**config.mk**
```make
export PLATFORM = asap7
export DESIGN_NAME = mux_gate_sched
export DESIGN_NICKNAME = d
export VERILOG_FILES = /design/src/rtl/mux_gate_sched_pkg.sv /design/src/rtl/mux_gate_unit.sv /design/src/rtl/mux_gate_sched.sv
export SDC_FILE = /design/constraint.sdc
export NUM_CORES = 1
export LEC_CHECK = 0
export ABC_AREA = 0
export BUFFER_PORTS_ARGS = -buffer_cell BUFx3_ASAP7_75t_R
export CAP_MARGIN = 20
export CORE_MARGIN = 1
export CORE_UTILIZATION = 27
export CORNER = BC
export DETAILED_ROUTE_END_ITERATION = 8
export MAX_ROUTING_LAYER = M5
export PLACE_DENSITY = 0.58
export SYNTH_ARGS = -nofsm -noshare
export SYNTH_HDL_FRONTEND = slang
export SYNTH_HIERARCHICAL = 1
export SYNTH_MINIMUM_KEEP_SIZE = 0
export SYNTH_SLANG_ARGS = --single-unit
export TNS_END_PERCENT = 5
```
**constraint.sdc**
```tcl
# times in ps, capacitances in fF
create_clock -name clk -period 680 [get_ports clk]
set_clock_uncertainty 5 [all_clocks]
set_input_delay 136 -clock clk [delete_from_list [all_inputs] [get_ports clk]]
set_output_delay 136 -clock clk [all_outputs]
set_load 5 [all_outputs]
```
**src/rtl/mux_gate_sched_pkg.sv**
```systemverilog
// rtl/mux_gate_sched_pkg.sv - shared op and FSM state types for mux_gate_sched
//
// Purpose: op-code and scheduler state enums used by mux_gate_sched and
//          mux_gate_unit.
// Ports:   none (package).
package mux_gate_sched_pkg;

  typedef enum logic [1:0] {
    OP_AND  = 2'b00,
    OP_OR   = 2'b01,
    OP_NAND = 2'b10,
    OP_XOR  = 2'b11
  } op_e;

  typedef enum logic {
    IDLE = 1'b0,
    RESP = 1'b1
  } state_e;

endpackage

```
**src/rtl/mux_gate_unit.sv**
```systemverilog
// rtl/mux_gate_unit.sv - combinational bitwise logic unit built from 2:1 muxes on A
//
// Purpose: computes AND/OR/NAND/XOR of a and b. Every result bit is a 2:1 mux
//          selected by the matching bit of a; op picks the two data inputs,
//          which are constants or b.
// Ports:
//   op  in  2  operation (OP_AND, OP_OR, OP_NAND, OP_XOR)
//   a   in  W  operand A, drives the mux selects
//   b   in  W  operand B
//   y   out W  result
module mux_gate_unit
  import mux_gate_sched_pkg::*;
#(
  parameter int W = 8
) (
  input  logic [1:0]   op,
  input  logic [W-1:0] a,
  input  logic [W-1:0] b,
  output logic [W-1:0] y
);

  // d1 is selected where a=1, d0 where a=0
  logic [W-1:0] d1;
  logic [W-1:0] d0;

  always_comb begin
    d1 = '0;
    d0 = '0;
    case (op_e'(op))
      OP_AND:  begin d1 = b;  d0 = '0; end
      OP_OR:   begin d1 = '1; d0 = b;  end
      OP_NAND: begin d1 = ~b; d0 = '1; end
      OP_XOR:  begin d1 = ~b; d0 = b;  end
      default: begin d1 = '0; d0 = '0; end
    endcase
  end

  always_comb begin
    y = '0;
    for (int i = 0; i < W; i++) begin
      y[i] = a[i] ? d1[i] : d0[i];
    end
  end

endmodule

```
**src/rtl/mux_gate_sched.sv**
```systemverilog
// rtl/mux_gate_sched.sv - round-robin scheduler sharing one mux_gate_unit among N_REQ requesters
//
// Purpose: grants one requester per transaction (round-robin from rr_ptr),
//          runs its op through mux_gate_unit and registers the result with the
//          requester index. Optional completion counter under
//          MUX_GATE_SCHED_STATS_EN.
// Ports:
//   clk        in  1            rising-edge clock
//   rst_n      in  1            asynchronous active-low reset
//   req_valid  in  N_REQ        per-requester request valid
//   req_ready  out N_REQ        one-hot (or zero) accept, combinational
//   req_op     in  2*N_REQ      op per requester, slice i = [2i+1:2i]
//   req_a      in  W*N_REQ      operand A per requester
//   req_b      in  W*N_REQ      operand B per requester
//   rsp_valid  out 1            registered result valid
//   rsp_ready  in  1            consumer accepts result
//   rsp_id     out clog2(N_REQ) requester index of the result
//   rsp_y      out W            registered result
//   op_cnt     out 16           completed responses, saturating (MUX_GATE_SCHED_STATS_EN only)
module mux_gate_sched
  import mux_gate_sched_pkg::*;
#(
  parameter int N_REQ = 4,
  parameter int W     = 8
) (
  input  logic                     clk,
  input  logic                     rst_n,
  input  logic [N_REQ-1:0]         req_valid,
  output logic [N_REQ-1:0]         req_ready,
  input  logic [2*N_REQ-1:0]       req_op,
  input  logic [W*N_REQ-1:0]       req_a,
  input  logic [W*N_REQ-1:0]       req_b,
  output logic                     rsp_valid,
  input  logic                     rsp_ready,
  output logic [$clog2(N_REQ)-1:0] rsp_id,
  output logic [W-1:0]             rsp_y
`ifdef MUX_GATE_SCHED_STATS_EN
  ,
  output logic [15:0]              op_cnt
`endif
);

  localparam int ID_W = $clog2(N_REQ);

  state_e          state_q;
  state_e          state_d;
  logic [ID_W-1:0] rr_ptr;
  logic [ID_W-1:0] grant;
  logic            found;
  logic [1:0]      sel_op;
  logic [W-1:0]    sel_a;
  logic [W-1:0]    sel_b;
  logic [W-1:0]    unit_y;
  logic            accept;

  function automatic logic [ID_W-1:0] wrap_idx(input logic [ID_W-1:0] base, input int off);
    int s;
    s = int'(base) + off;
    if (s >= N_REQ) s = s - N_REQ;
    return ID_W'(s);
  endfunction

  // Walk the ring from the farthest offset back to rr_ptr so the last hit,
  // i.e. the first valid at or after rr_ptr, wins.
  always_comb begin
    grant = '0;
    found = 1'b0;
    for (int k = N_REQ - 1; k >= 0; k--) begin
      if (req_valid[wrap_idx(rr_ptr, k)]) begin
        grant = wrap_idx(rr_ptr, k);
        found = 1'b1;
      end
    end
  end

  // rst_n gating keeps req_ready low while reset is held even with valids up
  assign accept = rst_n && (state_q == IDLE) && found;

  always_comb begin
    req_ready = '0;
    if (accept) req_ready[grant] = 1'b1;
  end

  assign sel_op = req_op[2*int'(grant) +: 2];
  assign sel_a  = req_a[W*int'(grant) +: W];
  assign sel_b  = req_b[W*int'(grant) +: W];

  mux_gate_unit #(.W(W)) u_unit (
    .op (sel_op),
    .a  (sel_a),
    .b  (sel_b),
    .y  (unit_y)
  );

  always_ff @(posedge clk or negedge rst_n) begin
    if (!rst_n) state_q <= IDLE;
    else        state_q <= state_d;
  end

  always_comb begin
    state_d = state_q;
    case (state_q)
      IDLE:    if (found)     state_d = RESP;
      RESP:    if (rsp_ready) state_d = IDLE;
      default: state_d = IDLE;
    endcase
  end

  always_ff @(posedge clk or negedge rst_n) begin
    if (!rst_n) begin
      rsp_valid <= 1'b0;
      rsp_id    <= '0;
      rsp_y     <= '0;
      rr_ptr    <= '0;
    end else if (accept) begin
      rsp_valid <= 1'b1;
      rsp_id    <= grant;
      rsp_y     <= unit_y;
      rr_ptr    <= (grant == ID_W'(N_REQ - 1)) ? '0 : grant + ID_W'(1);
    end else if (state_q == RESP && rsp_ready) begin
      rsp_valid <= 1'b0;
    end
  end

`ifdef MUX_GATE_SCHED_STATS_EN
  always_ff @(posedge clk or negedge rst_n) begin
    if (!rst_n) begin
      op_cnt <= '0;
    end else if (rsp_valid && rsp_ready && op_cnt != 16'hFFFF) begin
      op_cnt <= op_cnt + 16'd1;
    end
  end
`endif

endmodule

```
==> results by group, run 1 <==
Clock tree
  • CTS clk-pin slew, worst paths: 13 ps
  • Setup repair bufs after CTS: 0
  • CTS resizes: 0
  • CTS sink cnt: 14
  • Root Driver: BUFx4
  • Hold_buf cts: 0
  • CTS H-tree lvls: 1
  • Worst skew pair latency: 37 ps
  • Inserted Clock Buffers: 3
  • Clock Path Buffers: 2
  • CTS tree: built

Floorplan
  • Initial Utilization: 28.0%
  • Die Wd: 12.9 um
  • I/O pin total: 94
  • Die outline height: 12.9 um
  • Core area: 114 um2
  • Die area: 165 um2
  • Row Count: 39

Synthesis
  • Cell Area, Synth: 31.8 um2
  • Yosys warnings: 33
  • Syn Area/Cell: 0.138 um2
  • Post-synth cell types: 26
  • Syn Inst Count: 230
  • Seq cells post-synth: 14
  • Post-synth ARST share: 100%
  • Register area share after synthesis: 16.7%
  • Ys flop type: DFFASRHQNx1

Cells and area
  • Design area: 40.8 um2
  • Synth-to-layout area growth: 28.2%
  • Commonest non-fill, non-tap cell in the layout: BUFx3
  • Ratio of cells with drive above 1 in the final layout: 71.4%
  • Post-layout nets: 402
  • Fin cells: 400
  • Commonest cells after routing, fill and taps aside: 94 x BUFx3, 29 x OA211x2, 27 x AND2x4, 25 x INVx1, 25 x AND2x2
  • Antenna diodes: 0

Setup path
  • CP startpoint kind: input pin
  • CP endpoint kind: output pin
  • CP Data Required Time: 539 ps
  • Worst-path fanout max: 23
  • CP Class: input pin to output pin
  • CP arrival: 336 ps

STA
  • Fin. max-slew vios: 0
  • Fin. Hold Viols: 0
  • Min cycle time layout: 477 ps
  • Measured slew at the worst slew-check pin: 160 ps
  • Setup ws final: 203 ps
  • RSZ-0062 raised after global routing: no
  • Setup TNS: 0 ps
  • Tcrit/Tclk final: 70.2%
  • Setup violators final: 0
  • Fmax: 2.09 GHz
  • Slew headroom: 49.9%

Detailed routing
  • Final ANT Viol Nets: 0
  • Vias/cell: 6.10
  • Initial drt markers: 75
  • Routed WL: 760 um
  • DR WL/cell: 1.90 um
  • Number of remaining DRC errors: 0
  • DRT Pass-1 Iters: 3
  • Vias: 2440

Placement
  • Placed Cells: 396
  • # port buffers: 93
  • Post-Place Setup Slack: 201 ps
  • Placed inst area: 40.3 um2
  • DP Wirelength: 628 um
  • GPL Wtd Cong: 0.554

Power
  • Pwr Density: 9980 nW/um2
  • Tot Pwr: 407 uW
  • LEAKAGE: 24.7 nW
  • P_sw: 166 uW
  • Combinational fraction of design power: 79.7%
  • VDD IR max: 3.07 mV
  • Clk pwr share: 6.7%
  • Internal power: 241 uW
  • Net Sw Frac: 40.8%
  • Seq pwr share: 13.6%

Global route
  • Global Route Usage Sum: 7.29%
  • First-pass GRT wire length: 1210 um
  • Largest net degree at the start of global routing: 24
  • Number of global-route vias before repair: 2479
  • Grt ovf: 0

Run
  • MaxCap Viol Count: 0

Run status
  • Outcome: completed

Worst hold path
  • Hold Crit Class: flop to flop
[flip-flops by register name, indices dropped and copies added, names as in the netlist]
register	count
rsp_y	8
rsp_id	2
rsp_valid	1
rr_ptr	2
state_q	1
[worst max-delay path, stage by stage]
cell,delay [ps]
BUFx3,13
NAND2x2,6
OA211x2,44
OAI21x1,80
AND3x1,36
BUFx3,18
[layout make-up]
type | count | area, um2
inverter | 26 | 1.15
timing repair buffer | 94 | 8.22
tie | 14 | 0.612
clock buffer | 4 | 0.481
fill | 557 | 72.9
tap | 78 | 2.27
multi-input combinational | 170 | 22.7
sequential | 14 | 5.31
[cell families (layout without fill, tap and decap cells)]
kind of cell	Yosys count	count (layout)	share of synthesized area, %
AOI/OAI and AO/OA	86	86	42.5
and+or+nand+nor	83	83	28.4
buffers and inverters	45	124	11.7
DFF	14	14	16.7
other	1	14	0.137
xor gates and xnor gates	1	1	0.504
[metrics by stage]
stage,utilization [%],hold slack (ps)
6_report,35.9,33.8
4_1_cts,35.9,34.0
3_5_place_dp,35.4,33.7
2_1_floorplan,-,31.9
3_3_place_gp,35.4,33.3
5_1_grt,35.9,34.9
[path summary, 6_finish.rpt]
path	start	endpoint	slack (ps)	cells after the start
max reg2reg	rr_ptr[0]	rsp_y[1]	304	11
max in group asynchronous	rst_n	state_q	566	1
min reg2reg	rsp_id[0]	rsp_id[0]	34	1
max	req_valid[0]	req_ready[2]	203	6
min	rsp_id[0]	rsp_id[0]	34	1
min in group asynchronous	rst_n	rsp_y[1]	93	1
[metal layers]
| layer | vias to the layer above | track usage (%) | wire, um |
|---|---|---|---|
| M5 | 0 | 1.95 | 36 |
| M4 | 50 | 1.52 | 71 |
| M6 | 0 | - | 0 |
| M3 | 157 | 10.1 | 317 |
| M7 | - | - | 0 |
| M2 | 1246 | 13.9 | 335 |
| M1 | 987 | - | - |
[power groups by stage]
stage / Clock, mW / Sequential (mW) / Combinational, mW
after CTS: 0.0277 / 0.0555 / 0.327
final: 0.0273 / 0.0555 / 0.324
after global routing: 0.0286 / 0.0562 / 0.339
after global placement: 0 / 0.0561 / 0.325
after detailed placement: 0 / 0.0562 / 0.327
after floorplan: 0 / 0.0554 / 0.306
[synthesized netlist by cell type (4+ instances only)]
cell	count	area, um2
AO21x1	12	1.05
BUFx6f	6	0.875
INVx1	25	1.09
AND2x4	27	3.94
DFFASRHQNx1	14	5.31
OA31x2	18	3.94
BUFx2	5	0.365
AND2x2	25	2.19
OA21x2	6	0.612
OR3x1	8	0.700
AO211x2	18	4.20
BUFx4f	4	0.467
AND3x1	12	1.05
OA211x2	29	3.38
Note: power is estimated with default switching activity, not from simulation.
==> run 2: changes to the inputs <==
PLACE_DENSITY = 0.6   (was 0.58)
clock period = 405 ps   (was 680 ps; I/O delays follow)
==> run 2 against run 1 <==
Utilization grew 0.46 points. Sequential share of layout area shrank 0.17 points. Sequential cell count is the same. Power grew 70%. Global-route usage grew 0.060 points. Register-to-register slack lost 220 ps. Setup slack lost 120 ps. Wire length grew 2.0%. Clock power grew 68%. Critical path depth is the same. Final cell count grew 1.5%. Critical endpoint is now req_ready[3].
==> results by group, run 2 (synthesis results as in run 1) <==
Setup path
  • Worst reg-to-reg setup slack: 82 ps (-222 ps)
  • Worst-path fanout max: 19 (-17%)
  • Dominant delay contributor by cell family on the critical path: compound AO/OA/AOI/OAI gates
  • CP Class: flop to output pin
  • CP endpoint kind: output pin
  • CP Data Required Time: 319 ps (-220 ps)
  • Reg-to-Reg Start: rr_ptr[0]
  • Reg2reg end: rsp_y[2]
  • CP arrival: 241 ps (-96 ps)
  • Crit path buf inv count: 2 (unchanged)
  • Crit-path slowest cell: DFFASRHQNx1
  • Cell chain of the critical path: NAND2x2 -> OA211x2 -> BUFx3 -> OA21x2 -> AND3x1 -> BUFx3
  • CP startpoint kind: flop
  • CP max stage delay: 56 ps (-24 ps)
  • R2R depth: 12 (+1)
  • Worst path most repeated cell: BUFx3

Global route
  • Global Route Usage Sum: 7.35% (+0.060 points)
  • Number of global-route vias before repair: 2459 (-0.81%)
  • Largest net degree at the start of global routing: 23 (-4.2%)
  • First-pass GRT wire length: 1200 um (about the same)
  • Grt ovf: 0 (unchanged)

Power
  • VDD IR max: 5.68 mV (+85%)
  • Pwr Density: 16800 nW/um2 (+68%)
  • LEAKAGE: 25.1 nW (+1.6%)

Cells and area
  • Commonest non-fill, non-tap cell in the layout: BUFx3
  • Synth-to-layout area growth: 29.8%
  • Fin cells: 406 (+1.5%)
  • Post-layout nets: 408 (+1.5%)
  • Largest regs: rsp_y x8, rr_ptr x2, rsp_id x2
  • Antenna diodes: 0 (unchanged)
  • Design area: 41.3 um2 (+1.3%)
  • Ratio of cells with drive above 1 in the final layout: 72.0% (+0.52 points)
  • Max reg flops: 8 (unchanged)
  • Reg with most FFs: rsp_y
  • Commonest cells after routing, fill and taps aside: 100 x BUFx3, 29 x OA211x2, 27 x AND2x4, 25 x INVx1, 25 x AND2x2

Detailed routing
  • DR WL/cell: 1.91 um (+0.47%)
  • Routed WL: 775 um (+2.0%)
  • Final ANT Viol Nets: 0 (unchanged)
  • Vias/cell: 6.26 (+2.6%)
  • M2 Wirelength: 329 um (-1.8%)
  • M3 routed WL: 347 um (+9.5%)
  • DRT Pass-1 Iters: 2 (-1)
  • Number of remaining DRC errors: 0 (unchanged)
  • Vias: 2540 (+4.1%)
  • Initial drt markers: 58 (-23%)
  • DR WL M4: 54 um (-24%)

Clock tree
  • Root Driver: BUFx4
  • Inserted Clock Buffers: 3 (unchanged)
  • Setup repair bufs after CTS: 0 (unchanged)
  • CTS tree: built
  • CTS clk-pin slew, worst paths: 14 ps (about the same)
  • Worst skew pair latency: 37 ps (about the same)
  • CTS H-tree lvls: 1 (unchanged)
  • CTS sink cnt: 14 (unchanged)
  • CTS resizes: 0 (unchanged)
  • Clock Path Buffers: 2 (unchanged)
  • Hold_buf cts: 0 (unchanged)

Worst hold path
  • Worst Hold End: rsp_id[0]
  • Hold Crit Class: flop to flop
  • Hold Startpoint: rsp_id[0]
  • Worst Hold Depth: 1 (unchanged)

STA
  • Fin. max-slew vios: 0 (unchanged)
  • Tcrit/Tclk final: 80.6%
  • Measured slew at the worst slew-check pin: 96.4 ps (-63.9 ps)
  • Fmax: 3.06 GHz
  • Setup TNS: 0 ps (unchanged)
  • RSZ-0062 raised after global routing: no
  • Slew headroom: 69.9% (+20 points)
  • Fin. Hold Viols: 0 (unchanged)
  • WHS: 33.6 ps (-0.281 ps)
  • Min cycle time layout: 327 ps
  • Setup violators final: 0 (unchanged)

Floorplan
  • Core area: 114 um2 (unchanged)
  • Row Count: 39 (unchanged)
  • Die outline height: 12.9 um (unchanged)
  • I/O pin total: 94 (unchanged)
  • Die area: 165 um2 (unchanged)
  • Initial Utilization: 28.0% (unchanged)
  • Die Wd: 12.9 um (unchanged)

Run
  • MaxCap Viol Count: 0 (unchanged)

Placement
  • DP Wirelength: 666 um (+6.0%)
  • GPL Wtd Cong: 0.578 (+4.3%)
  • Placed Cells: 402 (+1.5%)
  • # port buffers: 93 (unchanged)
  • Placed inst area: 40.8 um2 (+1.3%)

Run status
  • Outcome: completed
-- run 2: changes by cell type in the layout (fill, tap and decap cells not counted), sizes merged --
cell / before / now
BUF: 98 / 104
-- run 2: worst max-delay path by stage --
stage | start | depth (start not counted) | endpoint
2_1_floorplan | req_valid[0] | 13 | rsp_y[6]
3_3_place_gp | req_valid[0] | 13 | rsp_y[3]
3_5_place_dp | req_valid[0] | 13 | rsp_y[3]
4_1_cts | rr_ptr[0] | 6 | req_ready[1]
5_1_grt | rr_ptr[0] | 6 | req_ready[1]
6_report | rr_ptr[0] | 6 | req_ready[3]
-- run 2: cell type report --
| cell class | instances | area, um2 |
|---|---|---|
| inverter | 26 | 1.15 |
| timing repair buffer | 100 | 8.75 |
| tap | 78 | 2.27 |
| fill | 546 | 72.4 |
| tie | 14 | 0.612 |
| sequential | 14 | 5.31 |
| multi-input combinational | 170 | 22.7 |
| clock buffer | 4 | 0.481 |
-- run 2: per-stage QoR --
step           util (%)  worst slack (ps)  total power [mW]
2_1_floorplan         -               101             0.608
6_report           36.3              78.5             0.692
5_1_grt            36.3              70.4             0.718
3_5_place_dp       35.9              54.4             0.651
3_3_place_gp       35.9              58.4             0.646
4_1_cts            36.3              78.8             0.697
-- run 2: metal layers --
| layer | vias to the layer above | GRT usage, % | share of wire, % |
|---|---|---|---|
| M4 | 54 | 1.09 | 7.0 |
| M3 | 186 | 10.9 | 45 |
| M6 | 0 | - | 0 |
| M2 | 1301 | 13.5 | 42 |
| M1 | 999 | - | - |
| M7 | - | - | 0 |
| M5 | 0 | 2.05 | 5.7 |
-- run 2: power breakdown --
| group | internal (mW) | switching [mW] |
|---|---|---|
| clock network | 0.0287 | 0.0173 |
| logic | 0.301 | 0.252 |
| registers | 0.0817 | 0.0114 |
-- run 2: worst register-to-register path: cells and delay by family (launching register included) --
family	cells	stage delay (ps)
compound gates	5	123
flops	1	56
simple gates	4	75
buf+inv	3	59
==> run 3: changes to the inputs <==
ABC_AREA = 1   (was 0)
PLACE_DENSITY = 0.56   (was 0.6)
clock period = 336 ps   (was 405 ps; I/O delays follow)
==> run 3 against run 2 <==
The flow now finishes with violations (setup timing). Critical path depth grew 6. Register-to-register slack lost 68 ps. Worst hold slack lost 11 ps. Global-route usage shrank 0.16 points. First-iteration DRC count shrank 55%. Count of clock-buffer cells in the layout shrank 1. Synthesized cell count grew 63%. Die area grew 28%. Via count grew 27%. Area after synthesis grew 33%. Critical path type unchanged. Largest cell class unchanged. Highest routed layer unchanged.
==> results by group, run 3 <==
Run status
  • Outcome: finished with violations
  • Failing checks: setup timing

Synthesis
  • Count leader, synth: INVx1
  • Synth area leaders: NOR3x1 17%, OAI21x1 16%, DFFASRHQNx1 13%
  • Seq cells post-synth: 14 (unchanged)
  • Post-synth ARST share: 100% (unchanged)
  • Post-synth top area cell: NOR3x1
  • Ys flop type: DFFASRHQNx1
  • Post-synth cell types: 28 (+7.7%)
  • Top cells by count, synth: 92 x INVx1, 58 x OAI21x1, 44 x NOR3x1, 42 x AOI21x1, 23 x NAND2x2
  • Cell Area, Synth: 42.4 um2 (+33%)
  • Yosys warnings: 33 (unchanged)
  • Register area share after synthesis: 12.5% (-4.2 points)
  • Top-area cell type share of the netlist area: 16.6% (-0.048 points)
  • Syn Area/Cell: 0.113 um2 (-18%)
  • Syn Inst Count: 375 (+63%)

STA
  • Slew headroom: 78.2% (+8.4 points)
  • WHS: 22.6 ps (-11.0 ps)
  • Setup ws final: -2.15 ps (-80.6 ps)
  • Fmax: 2.96 GHz
  • Min cycle time layout: 338 ps
  • Tcrit/Tclk final: 101%
  • Setup violators final: 1 (+1)
  • Measured slew at the worst slew-check pin: 69.7 ps (-26.8 ps)
  • Fin. max-slew vios: 0 (unchanged)
  • Fin. Hold Viols: 0 (unchanged)
  • RSZ-0062 raised after global routing: yes

Clock tree
  • CTS sink cnt: 14 (unchanged)
  • CTS clk-pin slew, worst paths: 13 ps (about the same)
  • CTS tree: built
  • Root Driver: BUFx4
  • Inserted Clock Buffers: 3 (unchanged)
  • CTS H-tree lvls: 1 (unchanged)
  • Clock Path Buffers: 2 (unchanged)
  • Worst skew pair latency: 36 ps (about the same)

Detailed routing
  • Vias: 3218 (+27%)
  • DR WL/cell: 1.61 um (-16%)
  • M2 Wirelength: 422 um (+28%)
  • DRT Pass-1 Iters: 3 (+1)
  • Routed WL: 932 um (+20%)
  • Number of remaining DRC errors: 0 (unchanged)
  • Final ANT Viol Nets: 0 (unchanged)
  • Initial drt markers: 26 (-55%)
  • DR WL M4: 43 um (-20%)
  • Vias/cell: 5.57 (-11%)
  • M3 routed WL: 413 um (+19%)

Setup path
  • CP startpoint kind: flop
  • Worst-path fanout max: 4 (-15)
  • CP Class: flop to output pin
  • CP arrival: 266 ps (+25 ps)
  • CP endpoint kind: output pin
  • CP Data Required Time: 264 ps (-55 ps)

Global route
  • First-pass GRT wire length: 1540 um (+27%)
  • Largest net degree at the start of global routing: 37 (+61%)
  • Number of global-route vias before repair: 3308 (+35%)
  • Grt ovf: 0 (unchanged)
  • Global Route Usage Sum: 7.19% (-0.16 points)

Placement
  • DP Wirelength: 818 um (+23%)
  • # port buffers: 93 (unchanged)
  • GPL Wtd Cong: 0.613 (+6.0%)

Cells and area
  • Reg with most FFs: rsp_y
  • Multi-input gate area: 29.7 um2 (+31%)
  • Max reg flops: 8 (unchanged)
  • Commonest cells after routing, fill and taps aside: 106 x BUFx3, 92 x INVx1, 58 x OAI21x1, 44 x NOR3x1, 42 x AOI21x1
  • Antenna diodes: 0 (unchanged)
  • Storage cell area: 5.31 um2 (unchanged)
  • Post-layout nets: 567 (+39%)
  • Layout filler cell count: 808 (+48%)
  • Synth-to-layout area growth: 28.6%
  • Largest regs: rsp_y x8, rr_ptr x2, rsp_id x2
  • Commonest non-fill, non-tap cell in the layout: BUFx3
  • Ratio of cells with drive above 1 in the final layout: 33.7% (-38 points)

Floorplan
  • I/O pin total: 94 (unchanged)
  • Die Wd: 14.5 um (+13%)
  • Die outline height: 14.5 um (+13%)
  • Initial Utilization: 27.4% (-0.59 points)
  • Core area: 155 um2 (+36%)
  • Die area: 211 um2 (+28%)
  • Row Count: 46 (+18%)

Worst hold path
  • Hold Crit Class: input pin to async pin

Run
  • MaxCap Viol Count: 0 (unchanged)
## run 3: cell types whose count changed after synthesis, moves of 10 or more
| cell | change |
|---|---|
| OAI21x1 | +55 |
| OA211x2 | -29 |
| AND2x4 | -27 |
| NAND2x1 | +18 |
| AO211x2 | -18 |
| OA31x2 | -18 |
| AOI21x1 | +42 |
| NOR3x1 | +44 |
| NAND2x2 | +21 |
| NOR2x1 | +18 |
| INVx1 | +67 |
| AND2x2 | -21 |
| AND3x1 | -10 |
## run 3: path summary, 6_finish.rpt
kind,start,endpoint,slack (ps),depth (start not counted)
worst max-delay path,rr_ptr[0],req_ready[1],-2,12
worst min-delay path,rst_n,rsp_valid,23,1
worst max register to register,rr_ptr[0],rsp_y[0],14,17
worst min register to register,rsp_id[1],rsp_id[1],34,1
max in group asynchronous,rst_n,rsp_y[5],291,1
min in group clk,rsp_id[1],rsp_id[1],34,1
## run 3: cell type report
cell class | count | share of cell area (%)
tie | 14 | 1.12
multi-input combinational | 240 | 54.4
inverter | 98 | 8.31
tap | 92 | 4.92
sequential | 14 | 9.72
clock buffer | 3 | 0.561
timing repair buffer | 117 | 20.9
## run 3: worst max-delay path: stages (launching register included)
cell	delay [ps]
DFFASRHQNx1	49
BUFx3	22
AND2x2	19
NOR2x1	15
NAND2x1	10
AND2x2	20
INVx1	11
NAND2x2	11
NAND2x2	15
INVx2	11
NAND2x2	13
NOR2x1	9
BUFx3	20
## run 3: logic make-up (layout without fill, tap and decap cells)
| group | after synthesis | count (layout) | share of synthesized area [%] |
|---|---|---|---|
| xor+xnor | 3 | 3 | 1.20 |
| other cells | 1 | 14 | 0.103 |
| flops | 14 | 14 | 12.5 |
| simple gates | 125 | 125 | 38.4 |
| compound gates | 112 | 112 | 30.1 |
| buf+inv | 120 | 218 | 17.7 |
## run 3: stage by stage
step / setup slack, ps / cells / util, % / cell area, um2 / TNS, ps
after global placement: 13.9 / 568 / 34.5 / 53.4 / 0
after floorplan: 28.4 / 388 / - / 43.0 / 0
final: -2.15 / 578 / 35.2 / 54.6 / -2.15
after CTS: -3.97 / 575 / 35.0 / 54.3 / -6.01
after global routing: -11.3 / 578 / 35.2 / 54.6 / -14.8
after detailed placement: 11.1 / 568 / 34.5 / 53.4 / 0
## run 3: timing repair
item	in CTS	in global routing
pin swaps	1	0
resized for setup	4	0
endpoints found under the setup margin	4	4
hold buffers	0	0
setup buffers	4	3
gates cloned	0	0
## run 3: per-layer routing
| metal | vias up | GRT usage [%] | part of all wire (%) |
|---|---|---|---|
| M6 | 0 | - | 0 |
| M4 | 52 | 1.11 | 4.6 |
| M5 | 0 | 1.74 | 5.6 |
| M2 | 1655 | 13.8 | 45 |
| M7 | - | - | 0 |
| M1 | 1375 | - | - |
| M3 | 136 | 10.3 | 44 |
Power of run 3 is not shown: default switching activity piles up to over one toggle a cycle in this logic, so the estimate is an artifact.
